## config.mk

```make
export PLATFORM = ihp-sg13g2
export DESIGN_NAME = discrete_audio_mixer
export DESIGN_NICKNAME = d
export VERILOG_FILES = /design/src/rtl/discrete_audio_mixer.sv
export SDC_FILE = /design/constraint.sdc
export NUM_CORES = 1
export LEC_CHECK = 0
export BUFFER_PORTS_ARGS = -buffer_cell sg13g2_buf_1
export CAP_MARGIN = 10
export CORE_UTILIZATION = 50
export CTS_CLUSTER_SIZE = 5
export DETAILED_ROUTE_END_ITERATION = 6
export GPL_TIMING_DRIVEN = 0
export PLACE_DENSITY = 0.69
export SLEW_MARGIN = 15
export SYNTH_ARGS = -nofsm -noshare
export SYNTH_HDL_FRONTEND = slang
export SYNTH_SLANG_ARGS = --single-unit
```

## constraint.sdc

```tcl
create_clock -name clk -period 7.4 [get_ports clk]
set_input_delay 0.74 -clock clk [delete_from_list [all_inputs] [get_ports clk]]
set_output_delay 0.74 -clock clk [all_outputs]
set_load 0.05 [all_outputs]
```

## src/rtl/discrete_audio_mixer.sv

```systemverilog
// Serial audio mixer: per-tick channel snapshot, shared-multiplier gain/mute accumulation,
// unsigned saturation, leaky-integrator DC removal and a registered signed 16-bit sample.
module discrete_audio_mixer #(
  parameter int NUM_CH   = 4,
  parameter int GAIN_W   = 8,
  parameter int DC_SHIFT = 10
) (
  input  logic                     clk,
  input  logic                     reset_n,
  input  logic                     clk_48KHz_en,
  input  logic [NUM_CH*16-1:0]     ch_in,
  input  logic [NUM_CH*GAIN_W-1:0] ch_gain,
  input  logic [NUM_CH-1:0]        ch_mute,
  output logic [15:0]              audio_out,
  output logic                     audio_valid,
  output logic                     overrun
);

  localparam int IDX_W  = (NUM_CH > 1) ? $clog2(NUM_CH) : 1;
  localparam int PROD_W = 16 + GAIN_W;
  localparam int ACC_W  = 16 + GAIN_W + $clog2(NUM_CH);
  localparam int SHR_W  = ACC_W - 7;
  localparam int DCA_W  = 16 + DC_SHIFT;

  typedef enum logic [2:0] {S_IDLE, S_ACCUM, S_SAT, S_DCBLK, S_OUT} state_t;

  state_t r_state;
  state_t w_state_next;

  logic [15:0]       r_in   [NUM_CH];
  logic [GAIN_W-1:0] r_gain [NUM_CH];
  logic [NUM_CH-1:0] r_mute;

  logic [ACC_W-1:0]  r_acc;
  logic [IDX_W-1:0]  r_idx;
  logic [15:0]       r_mix;
  logic [DCA_W-1:0]  r_dc_acc;
  logic [15:0]       r_audio_out;
  logic              r_audio_valid;

  logic              w_capture;
  logic              w_accum_en;
  logic              w_sat_en;
  logic              w_dc_en;
  logic              w_last_ch;
  logic [PROD_W-1:0] w_prod;
  logic [SHR_W-1:0]  w_acc_shr;
  logic [15:0]       w_mix_sat;
  logic [15:0]       w_dc;
  logic signed [16:0] w_diff;
  logic [DCA_W-1:0]  w_dc_acc_next;
  logic [15:0]       w_out_next;

  // NOTE: sequential state uses non-blocking assignments; reset is sampled on the clock edge only.
  always_ff @(posedge clk) begin
    if (!reset_n) r_state <= S_IDLE;
    else          r_state <= w_state_next;
  end

  assign w_last_ch = (r_idx == IDX_W'(NUM_CH - 1));

  // NOTE: every always_comb output gets a default first so no latch can be inferred.
  always_comb begin
    w_state_next = r_state;
    case (r_state)
      S_IDLE:  if (clk_48KHz_en) w_state_next = S_ACCUM;
      S_ACCUM: if (w_last_ch)    w_state_next = S_SAT;
      S_SAT:                     w_state_next = S_DCBLK;
      S_DCBLK:                   w_state_next = S_OUT;
      S_OUT:                     w_state_next = S_IDLE;
      default:                   w_state_next = S_IDLE;
    endcase
  end

  always_comb begin
    w_capture  = (r_state == S_IDLE) && clk_48KHz_en;
    w_accum_en = (r_state == S_ACCUM);
    w_sat_en   = (r_state == S_SAT);
    w_dc_en    = (r_state == S_DCBLK);
    overrun    = reset_n && clk_48KHz_en && (r_state != S_IDLE);
  end

  // NOTE: the snapshot is not reset; it is always written at capture before ACCUM reads it.
  always_ff @(posedge clk) begin
    if (w_capture) begin
      for (int k = 0; k < NUM_CH; k++) begin
        r_in[k]   <= ch_in[16*k +: 16];
        r_gain[k] <= ch_gain[GAIN_W*k +: GAIN_W];
      end
      r_mute <= ch_mute;
    end
  end

  assign w_prod = r_mute[r_idx] ? '0 : PROD_W'(r_in[r_idx]) * PROD_W'(r_gain[r_idx]);

  // Q1.7 gain: drop the 7 fractional bits, then saturate to the unsigned 16-bit range.
  assign w_acc_shr = r_acc[ACC_W-1:7];
  assign w_mix_sat = (w_acc_shr > SHR_W'(16'hFFFF)) ? 16'hFFFF : w_acc_shr[15:0];

  assign w_dc          = 16'(r_dc_acc >> DC_SHIFT);
  assign w_diff        = $signed({1'b0, r_mix}) - $signed({1'b0, w_dc});
  assign w_dc_acc_next = r_dc_acc + DCA_W'(r_mix) - DCA_W'(w_dc);

  always_comb begin
    if (w_diff > 17'sd32767)       w_out_next = 16'h7FFF;
    else if (w_diff < -17'sd32768) w_out_next = 16'h8000;
    else                           w_out_next = w_diff[15:0];
  end

  always_ff @(posedge clk) begin
    if (!reset_n) begin
      r_acc         <= '0;
      r_idx         <= '0;
      r_mix         <= '0;
      r_dc_acc      <= '0;
      r_audio_out   <= '0;
      r_audio_valid <= 1'b0;
    end else begin
      r_audio_valid <= w_dc_en;
      if (w_capture) begin
        r_acc <= '0;
        r_idx <= '0;
      end
      if (w_accum_en) begin
        r_acc <= r_acc + ACC_W'(w_prod);
        r_idx <= r_idx + IDX_W'(1);
      end
      if (w_sat_en) r_mix <= w_mix_sat;
      if (w_dc_en) begin
        r_dc_acc    <= w_dc_acc_next;
        r_audio_out <= w_out_next;
      end
    end
  end

  assign audio_out   = r_audio_out;
  assign audio_valid = r_audio_valid;

endmodule

```

==> summary.md, run 1 <==
TritonCTS created 49 clock buffers. The worst-skew pair later-pin latency was 400 ps; the overall die area was 81260 µm². The tools report the area inside the core boundary as 61330 µm². The number of max-fanout violations in the final report is 1, and the number of setup buffers added after CTS is 0. The first global-routing pass estimated 102100 µm of wire. The leakage power is 1.778 µW. The flow ran to the end, but the final reports show violations. All-layer global routing usage: 10.45%. The worst-path cell with the longest stage delay is sg13g2_buf_1. The fraction of final layout cells sized beyond drive strength 1 works out to 4.174%. In the final layout, flip-flops and latches occupy 9406 µm². The tools report the peak clock frequency supported by timing as 154.3 MHz. The min-delay analysis places its worst path in the category reg -> reg.

The number of iterations in the first detailed-routing pass came out at 5. After routing the design area is 35720 µm². The kind of start point of the critical path was a flip-flop. At the worst endpoint, the required time is 7650 ps. The run gives 0.5482 as the weighted congestion reported at the end of routability-driven placement. The critical path class was reg -> reg.

Largest delay contributor family on the critical path: compound AO/OA/AOI/OAI gates. In this run, placement finished with an instance count of 2682. Relative to the synthesized area, the layout overhead comes to 14.26%. Measured along the x axis, the die boundary spans 285.1 µm.

After clock tree synthesis, the clock-pin slew on the worst setup and hold paths is 30 ps. For the level count of the clock H-tree, the log shows 5. Summing all multi-input logic gate instances after layout gives 19310 µm². Number of fill cells in the layout: 3419. The final critical path takes up 87.57% of the cycle. On the worst path, the slowest cell contributes a delay of 350 ps. For the total detailed-routing wirelength, the log shows 65160 µm. For this block, the via count after detailed routing is 16540.

Across the VDD grid, the largest voltage drop is 0.01441 V. For this run, the register share of the synthesized area comes to 30.09%. Dividing the detail-routed wire length by the instance count gives 23.86 µm.

The switching share of total power is 41.35%. Summed over all instances, the cell type with the most area after synthesis is sg13g2_dfrbpq_1. The tool flagged a number of max-cap violations equal to 0.

The design received a total of 0 well taps at floorplan. No sink is reached through more buffers than the 3 on the longest clock path. The cell count after synthesis came out at 2275. Row generation in the floorplan step produced 65 rows. The port buffer count works out to 119. The actual transition at the worst max-transition pin is 436.7 ps, and the clock group share of total power is 14.9%. The synthesized netlist contains 38 unique library cells. After layout, the minimum clock period comes to 6480 ps. The number of hold buffers added after cts was 0. The run gives 34220 µm² as the placed instance area. The synthesized netlist occupies a cell area of 31260 µm². Counting flops and latches in the post-synthesis netlist gives 192. Along the worst path, the maximum fanout reaches 8. The number of cells upsized or downsized after cts came out at 0.

Combinational logic is responsible for 61.2% of the overall power. Setup repair after global routing left no endpoint under its margin. In the layout the commonest cells are 414 x sg13g2_buf_1, 265 x sg13g2_nand2_1, 219 x sg13g2_xnor2_1.

The power density relative to cell area was 185.6 nW/µm²; the internal power component was 3886 µW. Initial antenna violation count: 0. The average size of a mapped cell was 13.74 µm²; the setup clock skew after layout was 17.01 ps. The reported net switching power came out at 2741 µW. Timing analysis after detailed placement gives a worst setup slack of 964.9 ps. Floorplan die height: 285.1 µm.

Setup slack closes at 920.0 ps. Setup violations remaining at the end of the flow were counted as 0. The run gives 0 as the hold violation count in the final report. The setup TNS is 0 ps, and the final count of pins violating max slew is 0. Sequential cells burn 23.9% of the power. In the routed layout, each cell is associated on average with a via count of 6.057. The repair_antennas step left the layout with diodes totalling 0.

Once detail routing completed, the nets flagged for antenna violations numbered 0. At the end of the flow, the number of nets in the layout was 2836. The logs give 53110 µm for the half-perimeter wire length after placement and 16030 for the via count of the first global-routing pass.

Fraction of synthesized cell area taken by the top area cell type: 30.09%. Entering global routing, the biggest net connects 17 pins. Summed over all layers, the global routing overflow is 0. In this run the count of I/O pins placed on the die edge is 121. Headroom to the max-slew limit came out at 82.58%.

The finished layout holds 2731 standard cells, fillers aside. The number of buffers and inverters on the critical path is 12. The Yosys warning count is 1. The number of DRC violations after detailed-routing iteration 0 is 1062.

TritonCTS built the clock tree. STA classifies the critical path endpoint as a flip-flop. The endpoint arrival time on the critical path was 6730 ps. The library cell used most frequently in the layout, excluding fill and tap cells, is sg13g2_buf_1. The final reports fail on max-fanout violations.

For the initial cell density of the core, the log shows 50.98%. In the post-synthesis netlist, the biggest area contributors are sg13g2_dfrbpq_1 30%, sg13g2_xnor2_1 10%, sg13g2_mux2_1 6.5%. The tree is rooted in a sg13g2_buf_8. The clock net in this run drives a total of 192 sinks. The final routed DRC violation total was 0.
==> per-layer routing <==
metal,routed length (µm),global-route usage [%]
Metal2,35370,27.25
Metal3,26160,15.35
Metal4,3577,0.4541
Metal5,52,0
==> cell usage after synthesis <==
cell             number
sg13g2_tiehi          1
sg13g2_nand4_1       19
sg13g2_dfrbpq_1     192
sg13g2_mux2_1       112
sg13g2_xnor2_1      219
sg13g2_nor2_2         2
sg13g2_and2_1        44
sg13g2_nor2b_1       54
sg13g2_xor2_1        85
sg13g2_buf_2         27
sg13g2_nand2_1      265
sg13g2_and3_1         7
sg13g2_or3_1          8
sg13g2_buf_1        198
sg13g2_a22oi_1       43
sg13g2_inv_1         70
sg13g2_nor3_2         1
sg13g2_a21o_2         1
sg13g2_nand3b_1      10
sg13g2_a21o_1        58
sg13g2_buf_8          7
sg13g2_nand2_2        1
sg13g2_nand3_1       38
sg13g2_o21ai_1      217
sg13g2_a21oi_2        8
sg13g2_buf_4         15
sg13g2_or4_1          7
sg13g2_buf_16         2
sg13g2_or2_1         18
sg13g2_and4_1        10
sg13g2_nor3_1        25
sg13g2_a21oi_1      172
sg13g2_nor4_1        21
sg13g2_and2_2         1
sg13g2_a221oi_1      34
sg13g2_nor2_1       214
sg13g2_nand2b_1      44
sg13g2_mux4_1        25
==> area by class of cell <==
| type | instances | share of cell area (%) |
|---|---|---|
| buffer | 249 | 6.034 |
| tie | 192 | 3.901 |
| sequential | 192 | 26.33 |
| clock buffer | 49 | 4.211 |
| inverter | 70 | 1.067 |
| multi-input combinational | 1763 | 54.07 |
| timing repair buffer | 216 | 4.388 |
==> power by group through the flow <==
stage / clock [µW] / combinational (µW) / sequential, µW
after detailed placement: 0 / 4010 / 1600
after floorplan: 0 / 3310 / 1580
final: 987 / 4060 / 1590
after CTS: 999 / 4030 / 1590
after global placement: 0 / 3840 / 1590
after global routing: 1050 / 4520 / 1590
==> tightest hold or removal path, delay by kind of cell, from the launching register on <==
| kind | cells | cell delay, ps |
|---|---|---|
| AO/OA/AOI/OAI | 1 | 50 |
| flip-flops | 1 | 180 |
| AND/OR/NAND/NOR | 1 | 40 |
==> final timing paths <==
path             start  slack, ps         to  depth (start not counted)
min reg2reg  r_acc[21]        310  r_acc[21]                          2
min          r_acc[21]        310  r_acc[21]                          2
max reg2reg  flip-flop        920  r_acc[24]                         42
max          flip-flop        920  r_acc[24]                         42
==> flip-flops by register name (all words and copies together), names as in the netlist, named ones only <==
name and flops:
r_in 64, r_gain 32, r_acc 26, r_dc_acc 26, audio_out 16, r_mix 16, r_mute 4, r_state 3
r_idx 2, audio_valid 1
==> cells by family after synthesis <==
logic type | count (synthesis) | synth area share [%]
XOR/XNOR | 304 | 14.11
AO/OA/AOI/OAI | 533 | 17.13
flip-flops | 192 | 30.09
other | 1 | 0.02322
buffers and inverters | 319 | 8.114
multiplexers | 137 | 9.547
AND/OR/NAND/NOR | 789 | 20.98
==> per-stage QoR <==
step           util, %  power, µW  hold WS [ps]
2_1_floorplan        -       4888         273.2
4_1_cts          58.25       6615         308.6
3_5_place_dp     55.80       5612         300.8
3_3_place_gp     54.65       5439         282.1
5_1_grt          58.25       7171         323.9
6_report         58.25       6630         305.2
Note: power is estimated with default switching activity, not from simulation.
==> run 2: changes to the inputs <==
--- a/config.mk
+++ b/config.mk
@@ -11,6 +11,7 @@
 export CTS_CLUSTER_SIZE = 5
 export DETAILED_ROUTE_END_ITERATION = 6
 export GPL_TIMING_DRIVEN = 0
+export MAX_ROUTING_LAYER = Metal4
 export PLACE_DENSITY = 0.69
 export SLEW_MARGIN = 15
 export SYNTH_ARGS = -nofsm -noshare
==> summary.md, run 2 (synthesized netlist as in run 1, its figures left out) <==
The floorplan die height is 285.1 µm (unchanged), and the TritonCTS sink count is 192 (unchanged). The fraction of final layout cells sized beyond drive strength 1 was 4.174% (unchanged). The via total after detailed routing came out at 16540 (unchanged).

The port buffer count came out at 119 (unchanged). The logs give 24.0% (about the same) for the sequential group share of total power and 49 (unchanged) for the number of CTS-inserted buffers. Reg-to-reg endpoint: r_acc[24]. The overall die area is 81260 µm² (unchanged).

For the level count of the clock H-tree, the log shows 5 (unchanged). The top cell types in the final layout, fill and taps aside, are 414 x sg13g2_buf_1, 265 x sg13g2_nand2_1, 219 x sg13g2_xnor2_1. The depth of the worst register-to-register path is 42 (unchanged), and the via count of the first global-routing pass is 16150 (+0.71%). The tools report the initial antenna violation count as 0 (unchanged). The logs give 0 ps (unchanged) for the setup TNS and 23.09 ps (+6.077 ps) for the setup clock skew after layout. The worst setup path is of the reg -> reg kind.

The peak clock frequency supported by timing was 154.5 MHz (about the same). The actual transition at the worst max-transition pin was 430.7 ps (-6.045 ps). The clock transition at the registers of the reported paths works out to 30 ps (about the same). The worst max-slew margin expressed relative to the limit is 82.82% (+0.24 points), and the hold violation count in the final report is 0 (unchanged). The run gives 0 (unchanged) as the count of final setup violators. The via-per-instance ratio was 6.057 (unchanged); the number of DRC violations after detailed-routing iteration 0 was 978 (-7.9%). The worst-skew pair later-pin latency is 400 ps (about the same), and the layout overhead on the synthesized area is 14.26% (unchanged). The time the final worst path needs with I/O delays and setup was 6474 ps (-6.262 ps).

The tools report the worst setup slack after placement as 964.9 ps (unchanged). In the final layout, the registers with the most flip-flops are r_in x64, r_gain x32. More flip-flops sit in one register than any other, and that register is r_in. The number of cells upsized or downsized after cts is 0 (unchanged), and the final count of pins violating max slew is 0 (unchanged).

The final instance area was 35720 µm² (unchanged). Number of fill cells in the layout: 3419 (unchanged). The I/O pin total was 121 (unchanged).

For the largest net degree at the start of global routing, the log shows 17 (unchanged). The number of flip-flops in the largest register works out to 64 (unchanged). STA classifies the critical path endpoint as a flip-flop. The top fanout value on the critical path came out at 8 (unchanged).

For this design, the slowest cell found on the critical path is sg13g2_buf_1. The initial cell density of the core was 50.98% (unchanged). The checks that failed: max-fanout violations. The mean routed wirelength per cell came out at 23.83 µm (-0.13%).

The peak per-stage delay on the critical path is 340 ps (about the same). The number of hold buffers added after cts is 0 (unchanged). The switching share of total power is 41.29% (-0.059 points). The number of iterations in the first detailed-routing pass is 5 (unchanged). The tools report the final routed DRC violation total as 0 (unchanged). The endpoint arrival time on the critical path is 6730 ps (about the same), and the max-cap violation count is 0 (unchanged). For the final-stage net count, the log shows 2836 (unchanged). Leakage power: 1.778 µW (unchanged).

The logs give 14.9% (about the same) for the clock group share of total power and 0 (unchanged) for the global route total overflow. The number of setup buffers added after CTS is 0 (unchanged), and the reported net switching power is 2735 µW (-0.24%). The run gives 102200 µm (+0.14%) as the wire length of the first global-routing pass.

The worst hold path belongs to the class reg -> reg. Number of cells traversed by the worst hold path: 2 (unchanged). The tools report the all-layer global routing usage as 14.43% (+4.0 points).

TritonCTS built the clock tree. The maximum clock insertion buffer count was 3 (unchanged). The number of nets still failing antenna checks after routing is 0 (unchanged).

The kind of start point of the critical path is a flip-flop. The hold-critical path endpoint is r_acc[21]. The well tap count was 0 (unchanged); the half-perimeter wire length after placement was 53110 µm (unchanged). Setup repair after global routing left no endpoint under its margin. The placed instance area is 34220 µm² (unchanged), and the required time at the endpoint of the critical path is 7660 ps (about the same). The run finished, with violations left.

The run gives 61.2% (about the same) as the share of total power in combinational logic. The count of standard-cell rows was 65 (unchanged). The number of antenna repair diodes is 0 (unchanged). The internal power component is 3886 µW (about the same), and the power density relative to cell area is 185.4 nW/µm² (-0.10%). The worst vdd rail ir drop was 0.01442 V (about the same); the number of max-fanout violations in the final report was 1 (unchanged). The horizontal extent of the die was 285.1 µm (unchanged); the worst path setup slack after routing was 926.3 ps (+6.262 ps). The area inside the core boundary is 61330 µm² (unchanged). Commonest non-fill, non-tap cell in the layout: sg13g2_buf_1. The cell at the root of the clock tree was sg13g2_buf_8. The reg2reg setup slack was 930 ps (about the same); the part of the cycle the worst path needs was 87.48% (about the same).

The tools report the total detailed-routing wirelength as 65070 µm (-0.13%). The weighted congestion reported at the end of routability-driven placement is 0.6852 (+25%). The startpoint identified for the worst hold timing path is r_acc[21].
[run 2: cell counts in the layout (fill, tap and decap cells not counted)]
Identical to the previous run, type by type.
[run 2: critical path: cells and delay by family, from the launching register on]
family                 cells  cell delay, ps
flip-flops                 1             210
multiplexers               2             490
AND/OR/NAND/NOR            6             980
AO/OA/AOI/OAI             21            2780
buffers and inverters     12            1620
XOR/XNOR                   1             220
[run 2: final cells by class]
| type | instances | area [µm²] | area share [%] |
|---|---|---|---|
| buffer | 249 | 2156 | 6.034 |
| clock buffer | 49 | 1504 | 4.211 |
| inverter | 70 | 381.0 | 1.067 |
| multi-input combinational | 1763 | 19310 | 54.07 |
| sequential | 192 | 9406 | 26.33 |
| tie | 192 | 1393 | 3.901 |
| timing repair buffer | 216 | 1568 | 4.388 |
[run 2: how the worst max path moves through the flow]
| stage | slack (ps) | end | cells past startpoint |
|---|---|---|---|
| after floorplan | 2550 | r_acc[24] | 37 |
| after global placement | 1940 | r_acc[24] | 39 |
| after detailed placement | 960 | r_acc[24] | 42 |
| after CTS | 960 | r_acc[24] | 42 |
| after global routing | 390 | r_acc[25] | 42 |
| final | 930 | r_acc[24] | 42 |
[run 2: power groups by stage]
stage | combinational, µW | clock, µW | sequential [µW]
after floorplan | 3310 | 0 | 1580
after global placement | 3840 | 0 | 1590
after detailed placement | 4010 | 0 | 1600
after CTS | 4030 | 999 | 1590
after global routing | 4530 | 1050 | 1590
final | 4050 | 986 | 1590
[run 2: layer usage]
layer | wire length (µm) | part of all wire, % | GRT usage (%)
Metal5 | 0 | 0 | -
Metal2 | 34990 | 54 | 27.39
Metal4 | 3919 | 6.0 | 0.4489
Metal3 | 26160 | 40 | 15.25
[run 2: per-stage QoR]
stage | hold slack [ps] | utilization, % | power (µW) | instances
after detailed placement | 300.8 | 55.80 | 5612 | 2682
after floorplan | 273.2 | - | 4888 | 2466
after global routing | 323.9 | 58.25 | 7172 | 2731
after global placement | 282.1 | 54.65 | 5439 | 2585
after CTS | 308.6 | 58.25 | 6615 | 2731
final | 305.6 | 58.25 | 6623 | 2731
==> run 3: changes to the inputs <==
--- a/config.mk
+++ b/config.mk
@@ -7,6 +7,7 @@
 export LEC_CHECK = 0
 export BUFFER_PORTS_ARGS = -buffer_cell sg13g2_buf_1
 export CAP_MARGIN = 10
+export CORE_MARGIN = 35
 export CORE_UTILIZATION = 50
 export CTS_CLUSTER_SIZE = 5
 export DETAILED_ROUTE_END_ITERATION = 6
==> summary.md, run 3 (synthesized netlist as in run 1, its figures left out) <==
The peak clock frequency supported by timing was 153.3 MHz (-0.73%). Setup TNS: 0 ps (unchanged). STA classifies the critical path startpoint as a flip-flop. The worst max-slew margin expressed relative to the limit came out at 81.97% (-0.85 points).

The via count of the first global-routing pass is 16130 (-0.087%), and the via total after detailed routing is 16370 (-1.0%). The max-cap violation count was 0 (unchanged). Worst vdd rail ir drop: 0.006484 V (-55%). The largest net degree at the start of global routing is 17 (unchanged), and the switching share of total power is 41.10% (-0.19 points). The number of cells traversed by the worst hold path was 2 (unchanged); the routed length on Metal4 was 3244 µm (-17%). Peak per-stage delay on the critical path: 360 ps (+20 ps).

The TritonCTS sink count came out at 192 (unchanged). The worst-path cell with the longest stage delay is sg13g2_buf_1. The port buffer count came out at 119 (unchanged).

For the count of standard-cell rows, the log shows 65 (unchanged). The fraction of final layout cells sized beyond drive strength 1 is 4.174% (unchanged). Setup repair after global routing left no endpoint under its margin. The Metal2 routed wirelength after detailed routing is 35950 µm (+2.7%). The root buffer cell chosen for the clock tree is sg13g2_buf_8. The global route total overflow was 0 (unchanged); the total detailed-routing wirelength was 66900 µm (+2.8%).

Counting flops per register, the top entry is r_in. The setup clock skew after layout came out at 19.92 ps (-3.162 ps). The area inside the core boundary came out at 61330 µm² (unchanged). The logs give 5 (unchanged) for the number of iterations in the first detailed-routing pass and 0 (unchanged) for the final count of pins violating max slew.

The logs give 11.59% (-2.8 points) for the all-layer global routing usage and 24.0% (about the same) for the sequential group share of total power. The number of flip-flops in the largest register is 64 (unchanged). Clock transition at the registers of the reported paths: 30 ps (about the same).

The top fanout value on the critical path came out at 8 (unchanged). The logs give 55010 µm (+3.6%) for the half-perimeter wire length after placement and 2713 µW (-0.79%) for the reported net switching power. The horizontal extent of the die is 320.1 µm (+12%), and the number of CTS-inserted buffers is 49 (unchanged).

The leakage power is 1.769 µW (-0.49%). For the number of cells upsized or downsized after cts, the log shows 0 (unchanged). The power density relative to cell area is 184.8 nW/µm² (-0.33%).

The maximum clock insertion buffer count came out at 3 (unchanged). The number of hold buffers added after cts was 0 (unchanged); the worst-skew pair later-pin latency was 400 ps (about the same). The logs give 27710 µm (+5.9%) for the routed length on Metal3 and 0 (unchanged) for the hold violation count in the final report.

In the final layout, the registers with the most flip-flops are r_in x64, r_gain x32. For the overall die area, the log shows 102400 µm² (+26%). The via-per-instance ratio is 5.994 (-1.0%), and the required time at the endpoint of the critical path is 7650 ps (about the same). The sequential cell area is 9406 µm² (unchanged).

The logs give 1 (unchanged) for the number of max-fanout violations in the final report and 878 (-10%) for the number of DRC violations after detailed-routing iteration 0. The well tap count was 0 (unchanged); the total area of multi-input combinational cells was 19310 µm² (unchanged). The logs give 0.6655 (-2.9%) for the weighted congestion reported at the end of routability-driven placement and 2836 (unchanged) for the final-stage net count. The tightest min-delay check is of the reg -> reg type. The tools report the initial cell density of the core as 50.98% (unchanged).

The part of the cycle the worst path needs came out at 88.13% (+0.64 points). The number of fill cells in the layout is 3449 (+0.88%), and the number of antenna repair diodes is 0 (unchanged). The worst setup path is of the reg -> reg kind. The mean routed wirelength per cell works out to 24.50 µm (+2.8%). The number of setup buffers added after CTS is 0 (unchanged), and the actual transition at the worst max-transition pin is 452.1 ps (+21.40 ps).

TritonCTS built the clock tree. Clock group share of total power: 14.9% (about the same). Level count of the clock H-tree: 5 (unchanged). The share of total power in combinational logic was 61.1% (about the same); the time the final worst path needs with I/O delays and setup was 6521 ps (+47.64 ps). The final hold slack is 301.3 ps (-4.321 ps). The layout overhead on the synthesized area was 14.26% (unchanged); the I/O pin total was 121 (unchanged). Commonest non-fill, non-tap cell in the layout: sg13g2_buf_1.

The logs give 0 (unchanged) for the count of final setup violators and 0 (unchanged) for the initial antenna violation count. The run finished, with violations left. The wire length of the first global-routing pass is 104700 µm (+2.4%).

The internal power component came out at 3886 µW (about the same). The tools report the final routed DRC violation total as 0 (unchanged). The number of nets still failing antenna checks after routing is 0 (unchanged). The endpoint arrival time on the critical path came out at 6770 ps (+40 ps). The depth of the worst register-to-register path came out at 42 (unchanged). Leaving out fill and tap cells, the most frequent cells in the layout are 414 x sg13g2_buf_1, 265 x sg13g2_nand2_1, 219 x sg13g2_xnor2_1. The checks that failed: max-fanout violations. The tools report the category of the worst setup path capture point as a flip-flop. The floorplan die height came out at 320.1 µm (+12%).
-- run 3: cell counts in the layout (fill, tap and decap cells not counted) --
Identical to the previous run, type by type.
-- run 3: worst paths after layout --
kind | startpoint | endpoint | slack (ps)
worst min-delay path | r_acc[21] | r_acc[21] | 300
worst max register to register | flip-flop | r_acc[24] | 880
worst max-delay path | flip-flop | r_acc[24] | 880
worst min register to register | r_acc[21] | r_acc[21] | 300
-- run 3: power groups by stage --
stage	clock [µW]	combinational [µW]	sequential, µW
after floorplan	0	3310	1580
final	981	4030	1590
after detailed placement	0	4010	1600
after global placement	0	3860	1590
after CTS	996	4020	1590
after global routing	1040	4500	1590
-- run 3: worst max-delay path, delay by kind of cell (launching register included) --
kind	cells	cell delay, ps
compound gates	21	2840
buf+inv	12	1650
simple gates	6	940
mux	2	490
xor+xnor	1	220
flops	1	210
-- run 3: layer usage --
metal | vias up | global-route usage, % | share of wire, %
Metal5 | - | - | 0
Metal4 | 0 | 0.5042 | 4.8
Metal3 | 478 | 12.75 | 41
Metal2 | 7354 | 21.23 | 54
Metal1 | 8538 | - | -
-- run 3: layout make-up --
type / instances / area share, %
flip-flops and latches: 192 / 26.33
inverters: 70 / 1.067
repair buffers: 216 / 4.388
tie cells: 192 / 3.901
plain buffers: 249 / 6.034
multi-input cells: 1763 / 54.07
clock buffers: 49 / 4.211
-- run 3: stage by stage --
stage	cells	cell area, µm²	utilization, %	worst slack [ps]	power [µW]
CTS	2731	35720	58.25	970.8	6603
finish	2731	35720	58.25	878.6	6601
detailed placement	2682	34220	55.80	980.0	5608
floorplan	2466	32650	-	2553	4888
global placement	2585	33510	54.65	1903	5451
global route	2731	35720	58.25	308.2	7137
